`config.mk`:
```
export PLATFORM = asap7
export DESIGN_NAME = memory_pipe_flat
export DESIGN_NICKNAME = d
export VERILOG_FILES = /design/src/rtl/memory_pipe_pkg.sv /design/src/rtl/memory_pipe_if.sv /design/src/rtl/memory_pipe_rdpipe.sv /design/src/rtl/memory_pipe.sv /design/src/flat_wrapper.sv
export SDC_FILE = /design/constraint.sdc
export NUM_CORES = 1
export LEC_CHECK = 0
export ABC_AREA = 1
export BUFFER_PORTS_ARGS = -buffer_cell BUFx4_ASAP7_75t_R
export CAP_MARGIN = 20
export CORE_UTILIZATION = 55
export CORNER = BC
export CTS_BUF_LIST = BUFx2_ASAP7_75t_R BUFx4_ASAP7_75t_R BUFx8_ASAP7_75t_R
export CTS_CLUSTER_SIZE = 40
export DETAILED_ROUTE_END_ITERATION = 8
export PLACE_DENSITY = 0.81
export SLEW_MARGIN = 20
export SYNTH_ARGS = -nofsm -noshare
export SYNTH_HDL_FRONTEND = slang
export SYNTH_HIERARCHICAL = 1
export SYNTH_MINIMUM_KEEP_SIZE = 0
export SYNTH_SLANG_ARGS = --single-unit
```
`constraint.sdc`:
```
# times in ps, capacitances in fF
create_clock -name memory_clk -period 685 [get_ports memory_clk]
set_input_delay 68.5 -clock memory_clk [delete_from_list [all_inputs] [get_ports memory_clk]]
set_output_delay 68.5 -clock memory_clk [all_outputs]
set_load 10 [all_outputs]
```
`src/rtl/memory_pipe_pkg.sv`:
```
// Shared types and helpers for memory_pipe.
// Holds the sequencer state enum, the read-latency ceiling and a per-byte
// even-parity helper used by the parity option (MEMORY_PARITY_EN).
package memory_pipe_pkg;

    typedef enum logic [0:0] {
        CLEAR = 1'b0,
        READY = 1'b1
    } state_e;

    localparam int unsigned RD_LATENCY_MAX = 4;

    // Parity helper works on a fixed maximum word; callers cast in and out.
    localparam int unsigned PAR_MAX_BYTES = 64;
    localparam int unsigned PAR_MAX_BITS  = PAR_MAX_BYTES * 8;

    // Even parity per byte: bit i is the XOR of byte i.
    function automatic logic [PAR_MAX_BYTES-1:0] byte_parity(input logic [PAR_MAX_BITS-1:0] data);
        logic [PAR_MAX_BYTES-1:0] par;
        par = '0;
        for (int unsigned i = 0; i < PAR_MAX_BYTES; i++) begin
            par[i] = ^data[i*8 +: 8];
        end
        return par;
    endfunction

endpackage

```
`src/rtl/memory_pipe_if.sv`:
```
// Request/response bus of memory_pipe.
// master: drives memory_en/wr/addr/be/data_in/clr (and memory_par_inj),
//         receives memory_ready/vld_out/data_out/err (and memory_par_err).
// slave : the memory side of the same signals.
// Parity signals exist only when MEMORY_PARITY_EN is defined.
interface memory_pipe_if #(
    parameter int unsigned DATA_WIDTH = 32,
    parameter int unsigned ADDR_WIDTH = 4
);
    localparam int unsigned BE_WIDTH = DATA_WIDTH / 8;

    logic                  memory_en;
    logic                  memory_wr;
    logic [ADDR_WIDTH-1:0] memory_addr;
    logic [BE_WIDTH-1:0]   memory_be;
    logic [DATA_WIDTH-1:0] memory_data_in;
    logic                  memory_clr;
    logic                  memory_ready;
    logic                  memory_vld_out;
    logic [DATA_WIDTH-1:0] memory_data_out;
    logic                  memory_err;
`ifdef MEMORY_PARITY_EN
    logic                  memory_par_inj;
    logic                  memory_par_err;
`endif

    modport master (
`ifdef MEMORY_PARITY_EN
        output memory_par_inj,
        input  memory_par_err,
`endif
        output memory_en,
        output memory_wr,
        output memory_addr,
        output memory_be,
        output memory_data_in,
        output memory_clr,
        input  memory_ready,
        input  memory_vld_out,
        input  memory_data_out,
        input  memory_err
    );

    modport slave (
`ifdef MEMORY_PARITY_EN
        input  memory_par_inj,
        output memory_par_err,
`endif
        input  memory_en,
        input  memory_wr,
        input  memory_addr,
        input  memory_be,
        input  memory_data_in,
        input  memory_clr,
        output memory_ready,
        output memory_vld_out,
        output memory_data_out,
        output memory_err
    );

endinterface

```
`src/rtl/memory_pipe_rdpipe.sv`:
```
// Read-response shift register of memory_pipe: RD_LATENCY stages carrying
// valid, data, err (and par_err with MEMORY_PARITY_EN).
// Ports: clk, rst_n (async active low), in_* from the accept stage,
//        out_* registered response. out_data holds the last valid word;
//        out_err/out_par_err are forced low whenever out_vld is low.
module memory_pipe_rdpipe #(
    parameter int unsigned DATA_WIDTH = 32,
    parameter int unsigned RD_LATENCY = 1
) (
    input  logic                  clk,
    input  logic                  rst_n,
    input  logic                  in_vld,
    input  logic [DATA_WIDTH-1:0] in_data,
    input  logic                  in_err,
`ifdef MEMORY_PARITY_EN
    input  logic                  in_par_err,
    output logic                  out_par_err,
`endif
    output logic                  out_vld,
    output logic [DATA_WIDTH-1:0] out_data,
    output logic                  out_err
);

    logic [RD_LATENCY-1:0] vld_q, vld_d;
    logic [RD_LATENCY-1:0] err_q, err_d;
    logic [DATA_WIDTH-1:0] data_q [RD_LATENCY];
    logic [DATA_WIDTH-1:0] data_d [RD_LATENCY];
`ifdef MEMORY_PARITY_EN
    logic [RD_LATENCY-1:0] perr_q, perr_d;
`endif

    // Shift every cycle; data only advances with a valid so the tail holds.
    always_comb begin
        vld_d  = '0;
        err_d  = '0;
        data_d = data_q;
        vld_d[0]  = in_vld;
        err_d[0]  = in_vld & in_err;
        data_d[0] = in_vld ? in_data : data_q[0];
        for (int unsigned i = 1; i < RD_LATENCY; i++) begin
            vld_d[i]  = vld_q[i-1];
            err_d[i]  = err_q[i-1];
            data_d[i] = vld_q[i-1] ? data_q[i-1] : data_q[i];
        end
    end

`ifdef MEMORY_PARITY_EN
    always_comb begin
        perr_d    = '0;
        perr_d[0] = in_vld & in_par_err;
        for (int unsigned i = 1; i < RD_LATENCY; i++) begin
            perr_d[i] = perr_q[i-1];
        end
    end
`endif

    always_ff @(posedge clk or negedge rst_n) begin
        if (!rst_n) begin
            vld_q <= '0;
            err_q <= '0;
            for (int unsigned i = 0; i < RD_LATENCY; i++) begin
                data_q[i] <= '0;
            end
`ifdef MEMORY_PARITY_EN
            perr_q <= '0;
`endif
        end else begin
            vld_q  <= vld_d;
            err_q  <= err_d;
            data_q <= data_d;
`ifdef MEMORY_PARITY_EN
            perr_q <= perr_d;
`endif
        end
    end

    assign out_vld  = vld_q[RD_LATENCY-1];
    assign out_err  = err_q[RD_LATENCY-1];
    assign out_data = data_q[RD_LATENCY-1];
`ifdef MEMORY_PARITY_EN
    assign out_par_err = perr_q[RD_LATENCY-1];
`endif

endmodule

```
`src/rtl/memory_pipe.sv`:
```
// Single-port scratch memory with byte-enable writes, RD_LATENCY read
// pipeline, hardware clear sequencer and out-of-range detection.
// Ports: memory_clk (rising edge), memory_rst (async, active low),
//        bus (memory_pipe_if.slave) carrying requests and read responses.
// Option: MEMORY_PARITY_EN adds per-byte even parity storage, write-side
//         parity injection (memory_par_inj) and read-side memory_par_err.
module memory_pipe
    import memory_pipe_pkg::*;
#(
    parameter int unsigned DATA_WIDTH = 32,
    parameter int unsigned DEPTH      = 16,
    parameter int unsigned ADDR_WIDTH = $clog2(DEPTH),
    parameter int unsigned RD_LATENCY = 1
) (
    input  logic         memory_clk,
    input  logic         memory_rst,
    memory_pipe_if.slave bus
);

    localparam int unsigned BE_WIDTH = DATA_WIDTH / 8;

    state_e                state_q, state_d;
    logic [ADDR_WIDTH-1:0] cnt_q, cnt_d;
    logic                  ready_q, ready_d;

    logic [DATA_WIDTH-1:0] mem_q [DEPTH];
`ifdef MEMORY_PARITY_EN
    logic [BE_WIDTH-1:0]   par_q [DEPTH];
    logic [BE_WIDTH-1:0]   wpar_c;
    logic                  rd_par_err_c;
`endif

    logic                  accept_c;
    logic                  in_range_c;
    logic [ADDR_WIDTH-1:0] idx_c;
    logic                  we_c;
    logic [ADDR_WIDTH-1:0] waddr_c;
    logic [DATA_WIDTH-1:0] wdata_c;
    logic [BE_WIDTH-1:0]   wmask_c;
    logic                  rd_vld_c;
    logic                  rd_err_c;
    logic [DATA_WIDTH-1:0] rd_data_c;

    // A clear pulse in READY wins over any request in the same cycle.
    assign accept_c   = bus.memory_en & ready_q & ~bus.memory_clr;
    assign in_range_c = (32'(bus.memory_addr) < DEPTH);
    assign idx_c      = in_range_c ? bus.memory_addr : '0;

    // Clear sequencer: CLEAR walks the counter once over the array.
    always_comb begin
        state_d = state_q;
        cnt_d   = cnt_q;
        case (state_q)
            CLEAR: begin
                cnt_d = cnt_q + ADDR_WIDTH'(1);
                if (cnt_q == ADDR_WIDTH'(DEPTH - 1)) begin
                    state_d = READY;
                    cnt_d   = '0;
                end
            end
            READY: begin
                if (bus.memory_clr) begin
                    state_d = CLEAR;
                    cnt_d   = '0;
                end
            end
            default: begin
                state_d = CLEAR;
                cnt_d   = '0;
            end
        endcase
        ready_d = (state_d == READY);
    end

    always_ff @(posedge memory_clk or negedge memory_rst) begin
        if (!memory_rst) begin
            state_q <= CLEAR;
            cnt_q   <= '0;
            ready_q <= 1'b0;
        end else begin
            state_q <= state_d;
            cnt_q   <= cnt_d;
            ready_q <= ready_d;
        end
    end

    // Single write port shared by the clear walk and accepted in-range writes.
    always_comb begin
        we_c    = 1'b0;
        waddr_c = cnt_q;
        wdata_c = '0;
        wmask_c = '0;
        if (state_q == CLEAR) begin
            we_c    = 1'b1;
            wmask_c = '1;
        end else if (accept_c && bus.memory_wr && in_range_c) begin
            we_c    = 1'b1;
            waddr_c = bus.memory_addr;
            wdata_c = bus.memory_data_in;
            wmask_c = bus.memory_be;
        end
    end

`ifdef MEMORY_PARITY_EN
    // Injection flips parity of the bytes being written; CLEAR stores zero.
    always_comb begin
        wpar_c = '0;
        if (state_q != CLEAR) begin
            wpar_c = BE_WIDTH'(byte_parity(PAR_MAX_BITS'(bus.memory_data_in)))
                   ^ (bus.memory_par_inj ? bus.memory_be : BE_WIDTH'(0));
        end
    end
`endif

    // Storage array; contents are defined by the clear walk, not by reset.
    always_ff @(posedge memory_clk) begin
        if (we_c) begin
            for (int unsigned b = 0; b < BE_WIDTH; b++) begin
                if (wmask_c[b]) begin
                    mem_q[waddr_c][b*8 +: 8] <= wdata_c[b*8 +: 8];
`ifdef MEMORY_PARITY_EN
                    par_q[waddr_c][b] <= wpar_c[b];
`endif
                end
            end
        end
    end

    // Read sample at the accept edge; out-of-range reads return zero + err.
    assign rd_vld_c  = accept_c & ~bus.memory_wr;
    assign rd_err_c  = ~in_range_c;
    assign rd_data_c = in_range_c ? mem_q[idx_c] : '0;
`ifdef MEMORY_PARITY_EN
    assign rd_par_err_c = in_range_c
        & (|(par_q[idx_c] ^ BE_WIDTH'(byte_parity(PAR_MAX_BITS'(mem_q[idx_c])))));
`endif

    memory_pipe_rdpipe #(
        .DATA_WIDTH (DATA_WIDTH),
        .RD_LATENCY (RD_LATENCY)
    ) u_rdpipe (
        .clk         (memory_clk),
        .rst_n       (memory_rst),
        .in_vld      (rd_vld_c),
        .in_data     (rd_data_c),
        .in_err      (rd_err_c),
`ifdef MEMORY_PARITY_EN
        .in_par_err  (rd_par_err_c),
        .out_par_err (bus.memory_par_err),
`endif
        .out_vld     (bus.memory_vld_out),
        .out_data    (bus.memory_data_out),
        .out_err     (bus.memory_err)
    );

    assign bus.memory_ready = ready_q;

endmodule
```
`src/flat_wrapper.sv`:
```
// flat-port wrapper written by rule: the top's interface ports become plain ports
module memory_pipe_flat import memory_pipe_pkg::*;
#(
    parameter int unsigned DATA_WIDTH = 32,
    parameter int unsigned DEPTH      = 16,
    parameter int unsigned ADDR_WIDTH = $clog2(DEPTH),
    parameter int unsigned RD_LATENCY = 1
)
  (memory_clk, memory_rst, bus_memory_en, bus_memory_wr, bus_memory_addr, bus_memory_be, bus_memory_data_in, bus_memory_clr, bus_memory_ready, bus_memory_vld_out, bus_memory_data_out, bus_memory_err);
  memory_pipe_if #(.DATA_WIDTH(DATA_WIDTH), .ADDR_WIDTH(ADDR_WIDTH)) bus_i ();
  input  logic memory_clk;
  input  logic memory_rst;
  input wire logic [$bits(bus_i.memory_en)-1:0] bus_memory_en;
  input wire logic [$bits(bus_i.memory_wr)-1:0] bus_memory_wr;
  input wire logic [$bits(bus_i.memory_addr)-1:0] bus_memory_addr;
  input wire logic [$bits(bus_i.memory_be)-1:0] bus_memory_be;
  input wire logic [$bits(bus_i.memory_data_in)-1:0] bus_memory_data_in;
  input wire logic [$bits(bus_i.memory_clr)-1:0] bus_memory_clr;
  output wire logic [$bits(bus_i.memory_ready)-1:0] bus_memory_ready;
  output wire logic [$bits(bus_i.memory_vld_out)-1:0] bus_memory_vld_out;
  output wire logic [$bits(bus_i.memory_data_out)-1:0] bus_memory_data_out;
  output wire logic [$bits(bus_i.memory_err)-1:0] bus_memory_err;
  assign bus_i.memory_en = bus_memory_en;
  assign bus_i.memory_wr = bus_memory_wr;
  assign bus_i.memory_addr = bus_memory_addr;
  assign bus_i.memory_be = bus_memory_be;
  assign bus_i.memory_data_in = bus_memory_data_in;
  assign bus_i.memory_clr = bus_memory_clr;
  assign bus_memory_ready = bus_i.memory_ready;
  assign bus_memory_vld_out = bus_i.memory_vld_out;
  assign bus_memory_data_out = bus_i.memory_data_out;
  assign bus_memory_err = bus_i.memory_err;
  memory_pipe #(.DATA_WIDTH(DATA_WIDTH), .DEPTH(DEPTH), .ADDR_WIDTH(ADDR_WIDTH), .RD_LATENCY(RD_LATENCY)) u_core (.memory_clk(memory_clk), .memory_rst(memory_rst), .bus(bus_i));
endmodule
```
==> impl_results.md, run 1 <==
* Status: finished with violations
* Failing checks: max-slew violations
* Post-route cell area at between 500 and 600 um2
* Fin crit period at ~500 ps
* Top cell type by total area after synthesis: DFFHQNx1
* Top post-synthesis cells by count: 710 x AO21x1, 558 x INVx1, 547 x NAND2x1, 544 x OAI21x1, 512 x DFFHQNx1
* Leakage at 305 nW
* Drt wl/cell at 2.82 um
* H-Tree Depth at 3
* Total wire length at 11600 um
* YS warnings at 34
* Fmax at slightly above 2 GHz
* Maximum buffer depth of the clock tree at 3
* Post-synth cell types at 27
* Critical path's top delay family: simple AND/OR/NAND/NOR gates
* Worst Hold Class: input port to asynchronous set/reset pin
* Mapped Cells at 3977
* R2r worst-path depth at 7
* Final Skew at between 5 and 6 ps
* Worst path depth at 7
* Nets@finish at 3838
* Register area share after synthesis at 0.323
* Area growth from synthesis to final layout at -0.287%
* Peak VDD IR at 5250 uV
* Multi-input gate area at 278 um2
* M3 wire len at between 6000 and 7000 um
* Diodes inserted at 0
* Top cells by area, synth: DFFHQNx1 29%, NAND3x1 15%, OAI21x1 13%
* Max incr delay on CP at 78 ps
* Final hold violations at 0
* Initial Util at 0.554
* DRT antenna net count at 0
* Chip width at between 30 and 40 um
* Unrepaired setup endpoints after global routing: false
* Tcrit/Tclk final at 0.713
* Hold_buf cts at 0
* Critical Path Fanout Max at 75
* CP Cell Sequence: NOR2x2 > NAND3x2 > INVx1 > AO21x2 > BUFx6f > NAND3x1 > NAND2x1
* Clk slew on worst S/H paths at 12 ps
* Post-DR vias/cell at 8.19
* Number of buffers added for setup after CTS at 0
* Normalized max-slew margin at -0.233
* CTS Sinks at 551
* Die Y at 32.4 um
* WL M4 at 1530 um
* Crit Reg-Reg Startpoint: u_core/bus.memory_ready
* Core Rows at 112
* R2r setup slk at 196 ps
* CTS tree: built
* Critical Path Source Type: register
* Yosys reg bits at 551
* Setup_tns at 0 ps
* Worst r2r dst: u_core/mem_q[6][4]
* Vias at 33800
* Slew Limit Fails at 38
* Pre-CTS setup slack at roughly 190 ps
* M2 Routed Length at 3760 um
* Largest net degree at the start of global routing at between 100 and 150
* Crit Path Class: register to register
* Final WS setup at 196 ps
* FFs w/ async S/R, synth at 0.0708
* Worst Path Buf+Inv at 2
* Average size of a mapped cell at 0.128 um2
* Layout cell share with drive strength beyond 1 at 0.0942
* Top FF cell, synth: DFFHQNx1
* Maxcap violations at 0
* GP Congestion at between 0.5 and 0.6
* Drt first pass iters at 6
* Crit path capture type: register
* Number of buffers created by CTS at 66
* First-pass GRT wire length at 17300 um
* Post-Syn Area at 507 um2
* Vias in the first global route at 30500
* Overall global routing resource usage at 0.132
* Worst path slowest cell: DFFASRHQNx1
* Post-DP HPWL at 5780 um
* Core Footprint at 916 um2
* Required @ worst endpoint at around 750 ps
* Register area at 164 um2
* DR iter-0 viols at 746
* PD cells at 8720 nW/um2
* Hold Slack at 6.96 ps
* CP arrival at 553 ps
* Ports at 80
* Post-route DRC at 0
* Placed Area at 489 um2
* IO Port Bufs at 79
* Root buf cell: BUFx8
* Grt ovf at 0
* Design Power at 4.41 mW
* Share of the synthesized area in the top cell type at 0.294
* Most frequent cell after synthesis: AO21x1
* Die footprint at 1050 um2
* Post_cts resized at 0
* Worst Setup SP: u_core/bus.memory_ready
* Clock latency on the worst-skew pair at 70 ps
* Worst slew pin tran at 394 ps
* Critical Path End: u_core/mem_q[6][4]
* Final setup viols at 0
* Fillers at 4514
## final cells by class
class,instances,share of cell area
multi-input cells,2461,0.551
flip-flops and latches,551,0.324
inverters,563,0.0492
clock buffers,110,0.0326
repair buffers,110,0.0229
well taps,281,0.0162
tie cells,40,0.00346
clock inverters,6,0.000692
## metal layers
layer / track usage / up-vias / part of all wire
M4: 0.0287 / 242 / 0.13
M6: 0.00130 / 0 / 0.0010
M7: 0 / - / 0
M2: 0.295 / 18600 / 0.32
M5: 0.0215 / 9 / 0.022
M3: 0.290 / 2496 / 0.52
M1: - / 12400 / -
## power by group
| group | total [mW] | internal, mW | switching (mW) |
|---|---|---|---|
| Clock | 1.05 | 0.597 | 0.452 |
| Sequential | 1.52 | 1.44 | 0.0851 |
| Combinational | 1.84 | 0.337 | 1.50 |
## worst min-delay path by stage
stage	startpoint	cells past startpoint	to
6_report	memory_rst	1	u_core/u_rdpipe/out_data[10]
3_5_place_dp	u_core/u_rdpipe/out_data[14]	1	u_core/u_rdpipe/out_data[14]
3_3_place_gp	u_core/u_rdpipe/out_data[4]	1	u_core/u_rdpipe/out_data[4]
2_1_floorplan	u_core/u_rdpipe/out_data[21]	1	u_core/u_rdpipe/out_data[21]
4_1_cts	memory_rst	1	u_core/u_rdpipe/out_data[13]
5_1_grt	memory_rst	1	u_core/u_rdpipe/out_data[11]
## through the flow
stage / std cells / utilization
floorplan: 4014 / -
global placement: 4006 / 0.534
detailed placement: 4006 / 0.534
CTS: 4122 / 0.552
global route: 4122 / 0.552
finish: 4122 / 0.552
## layout by cell type (no fill, tap or decap), types with 33 or more instances in the layout
cell	netlist	final
TIEHIx1	2	39
NOR2x2	33	33
NAND2x1	547	547
DFFASRHQNx1	39	39
BUFx4	0	79
NAND2x2	56	56
NAND3x1	482	482
BUFx8	0	83
AO21x1	710	706
INVx1	558	556
OAI21x1	544	544
DFFHQNx1	512	512
## kinds of logic after synthesis
family	share of synthesized area
flops	0.323
compound gates	0.250
simple gates	0.298
xor+xnor	0.000316
other cells	0.000259
buf+inv	0.127
## sequential cells by signal (all words and copies together) (netlist names)
| name | flops |
|---|---|
| u_core/bus.memory_ready | 1 |
| u_core/cnt_q | 4 |
| u_core/mem_q | 512 |
| u_core/u_rdpipe/out_data | 32 |
| u_core/u_rdpipe/out_err | 1 |
| u_core/u_rdpipe/out_vld | 1 |
Power figures use the tool's default switching activity.
==> inputs of run 2 (changes only) <==
- ABC_AREA: 1 -> 0
- PLACE_DENSITY: 0.81 -> 0.84
- clock period: 685 -> 400 ps (I/O delays scaled with it)
==> run 2 against run 1 <==
The flow now finishes without violations. Combinational power increased by 80%. Register-to-register slack got worse by 140 ps. Clock power increased by 58%. Non-clock buffer count increased by 37. Total power increased by 100%. Sequential share of layout area increased by 7.4 points. Clock skew decreased by 0.58 ps. Cell count decreased by 19%.
==> impl_results.md, run 2 <==
* Status: completed
* First-pass GRT wire length at ~14000 um
* Comb power frac at 0.370
* CTS Sinks at 551
* Critical Path Fanout Max at 45
* Clk network pwr share at 0.185
* Nets@finish at 3102
* Worst Setup SP: u_core/bus.memory_ready
* Post-synth cell types at 31
* CP Cell Sequence: NOR2x1 > AND2x4 > AOI221x1 > BUFx6f > NAND2x1 > AOI21x1
* Sequential power share at 0.444
* Required @ worst endpoint at 455 ps
* Switching portion of total power at 0.381
* Crit Path Class: register to register
* Die Y at 28.8 um
* CP arrival at 398 ps
* Peak VDD IR at 15500 uV
* Chip width at 28.8 um
* Slew Limit Fails at 0
* Final setup viols at 0
* Hold_sp: bus_memory_data_in[2]
* Register area at 164 um2
* Unrepaired setup endpoints after global routing: false
* Root buf cell: BUFx8
* Multi-input gate area at between 150 and 200 um2
* Post-DP HPWL at 5990 um
* Layout cell share with drive strength beyond 1 at 0.199
* Maxcap violations at 0
* Die footprint at 830 um2
* Int Power at 5.55 mW
* H-Tree Depth at 2
* Mapped Cells at 3110
* Post-Syn Area at 395 um2
* Commonest non-fill, non-tap cells in the layout: 512 x DFFHQNx1, 304 x AO21x1, 297 x NAND2x1
* Crit path capture type: register
* Post-DR vias/cell at 8.75
* Worst Hold Class: input port to register
* M2 Use GR at 0.308
* Tcrit/Tclk final at 0.856
* Overall global routing resource usage at 0.130
* Core Rows at 98
* Diodes inserted at 0
* Top FF cell, synth: DFFHQNx1
* Sw Pwr at 3.42 mW
* Share of the synthesized area in the top cell type at 0.378
* Drt wl/cell at 2.77 um
* Vias at 29300
* Clk slew on worst S/H paths at 12 ps
* DR iter-0 viols at 884
* Clock latency on the worst-skew pair at 69 ps
* Top cell type by total area after synthesis: DFFHQNx1
* Critical Path Source Type: register
* Fillers at 3367
* GP Congestion at 0.603
* Total wire length at between 9000 and 10000 um
* Yosys reg bits at 551
* Top post-synthesis cells by count: 512 x DFFHQNx1, 304 x AO21x1, 297 x NAND2x1, 287 x BUFx2, 270 x INVx1
* Maximum buffer depth of the clock tree at 3
* Leakage at 261 nW
* DRT antenna net count at 0
* Fmax at 2.92 GHz
* Max incr delay on CP at 75 ps
* Setup_tns at 0 ps
* FFs w/ async S/R, synth at 0.0708
* YS warnings at 34
* Busiest grt layer: M2
* Post-route cell area at between 400 and 500 um2
* Commonest non-fill, non-tap cell in the layout: DFFHQNx1
* Crit Reg-Reg Startpoint: u_core/bus.memory_ready
* Max FFs per register at 512
* Register area share after synthesis at 0.415
* Largest net degree at the start of global routing at ~130
* Top cells by area, synth: DFFHQNx1 38%, AO21x1 6.7%, OA211x2 6.6%
* Most frequent cell after synthesis: DFFHQNx1
* Normalized max-slew margin at 0.302
* Placed Area at a little under 400 um2
* CTS tree: built
* Top reg by flops: u_core/mem_q
* Worst path slowest cell: DFFASRHQNx1
* Post-route DRC at 0
* Area growth from synthesis to final layout at 4.20%
* Drt first pass iters at 7
* Initial Util at 0.559
* Number of buffers added for setup after CTS at 0
* Fin crit period at 343 ps
* IO Port Bufs at 79
* Final hold violations at 0
* Average size of a mapped cell at 0.127 um2
* Core Footprint at a little over 700 um2
* Final Skew at 4.47 ps
* Worst slew pin tran at 223 ps
* Grt ovf at 0
* Vias in the first global route at between 20000 and 30000
* Grt M3 use at 0.266
* Ports at 80
* PD cells at ~22000 nW/um2
* GR Util M4 at 0.0336
* Number of buffers created by CTS at 61
run 2: cell count changes after synthesis, moves of 44 or more:
cell     delta
AND4x1    +224
AO21x1    -406
INVx1     -288
NAND2x1   -250
AOI21x1   +154
OA211x2   +224
AND3x1    +165
NAND3x1   -482
OR3x1     +230
BUFx2     +138
NAND2x2    -44
BUFx6f     -71
OAI21x1   -377
BUFx3      -93
run 2: final cells by class:
cell class | instances | area share
multi-input cells | 1986 | 0.478
flip-flops and latches | 551 | 0.398
clock buffers | 104 | 0.0368
repair buffers | 147 | 0.0361
inverters | 270 | 0.0287
well taps | 246 | 0.0174
tie cells | 40 | 0.00425
clock inverters | 3 | 0.000531
run 2: through the flow:
stage	worst slack, ps	cells	total power [mW]	utilization	hold slack [ps]
after floorplan	166	3147	6.93	-	23.1
after global placement	81.2	3226	7.24	0.559	35.4
after detailed placement	73.2	3226	7.33	0.559	35.8
after CTS	74.7	3347	8.93	0.582	0.00828
after global routing	51.1	3347	9.17	0.582	0.0212
final	57.5	3347	8.97	0.582	4.83
run 2: layer usage:
layer  share of wire  wire, um
M7                 0         0
M6           0.00032         3
M5             0.025       233
M4              0.14      1340
M3              0.49      4530
M2              0.34      3160
run 2: final timing paths:
check	slack (ps)	to	cells past startpoint
min	5	u_core/mem_q[8][2]	3
min in group asynchronous	7	u_core/u_rdpipe/out_data[0]	3
min reg2reg	36	u_core/mem_q[5][21]	1
max	57	u_core/mem_q[1][16]	6
max in group asynchronous	341	u_core/u_rdpipe/out_data[26]	4
max reg2reg	57	u_core/mem_q[1][16]	6
run 2: what timing repair did:
action                                 4_1_cts  5_1_grt
gates resized for setup                      0        0
hold buffers                                14        0
endpoints found under the hold margin       59        0
run 2: cells by family (layout without fill, tap and decap cells):
group / after synthesis / in the layout / share of synthesized area
XOR/XNOR: 1 / 1 / 0.000406
flip-flops: 551 / 551 / 0.415
AO/OA/AOI/OAI: 935 / 935 / 0.254
buffers and inverters: 570 / 524 / 0.0870
AND/OR/NAND/NOR: 1050 / 1050 / 0.243
other: 3 / 40 / 0.000332
run 2: power groups by stage:
stage	Sequential, mW	Clock [mW]	Combinational [mW]
CTS	3.98	1.66	3.28
global placement	4.04	0	3.20
floorplan	3.97	0	2.96
finish	3.98	1.66	3.32
global route	4.02	1.73	3.42
detailed placement	4.06	0	3.27
run 2: worst max-delay path, delay by kind of cell (launching register included):
family	cells	cell delay, ps
compound gates	2	47
flops	1	75
buf+inv	1	25
simple gates	3	149
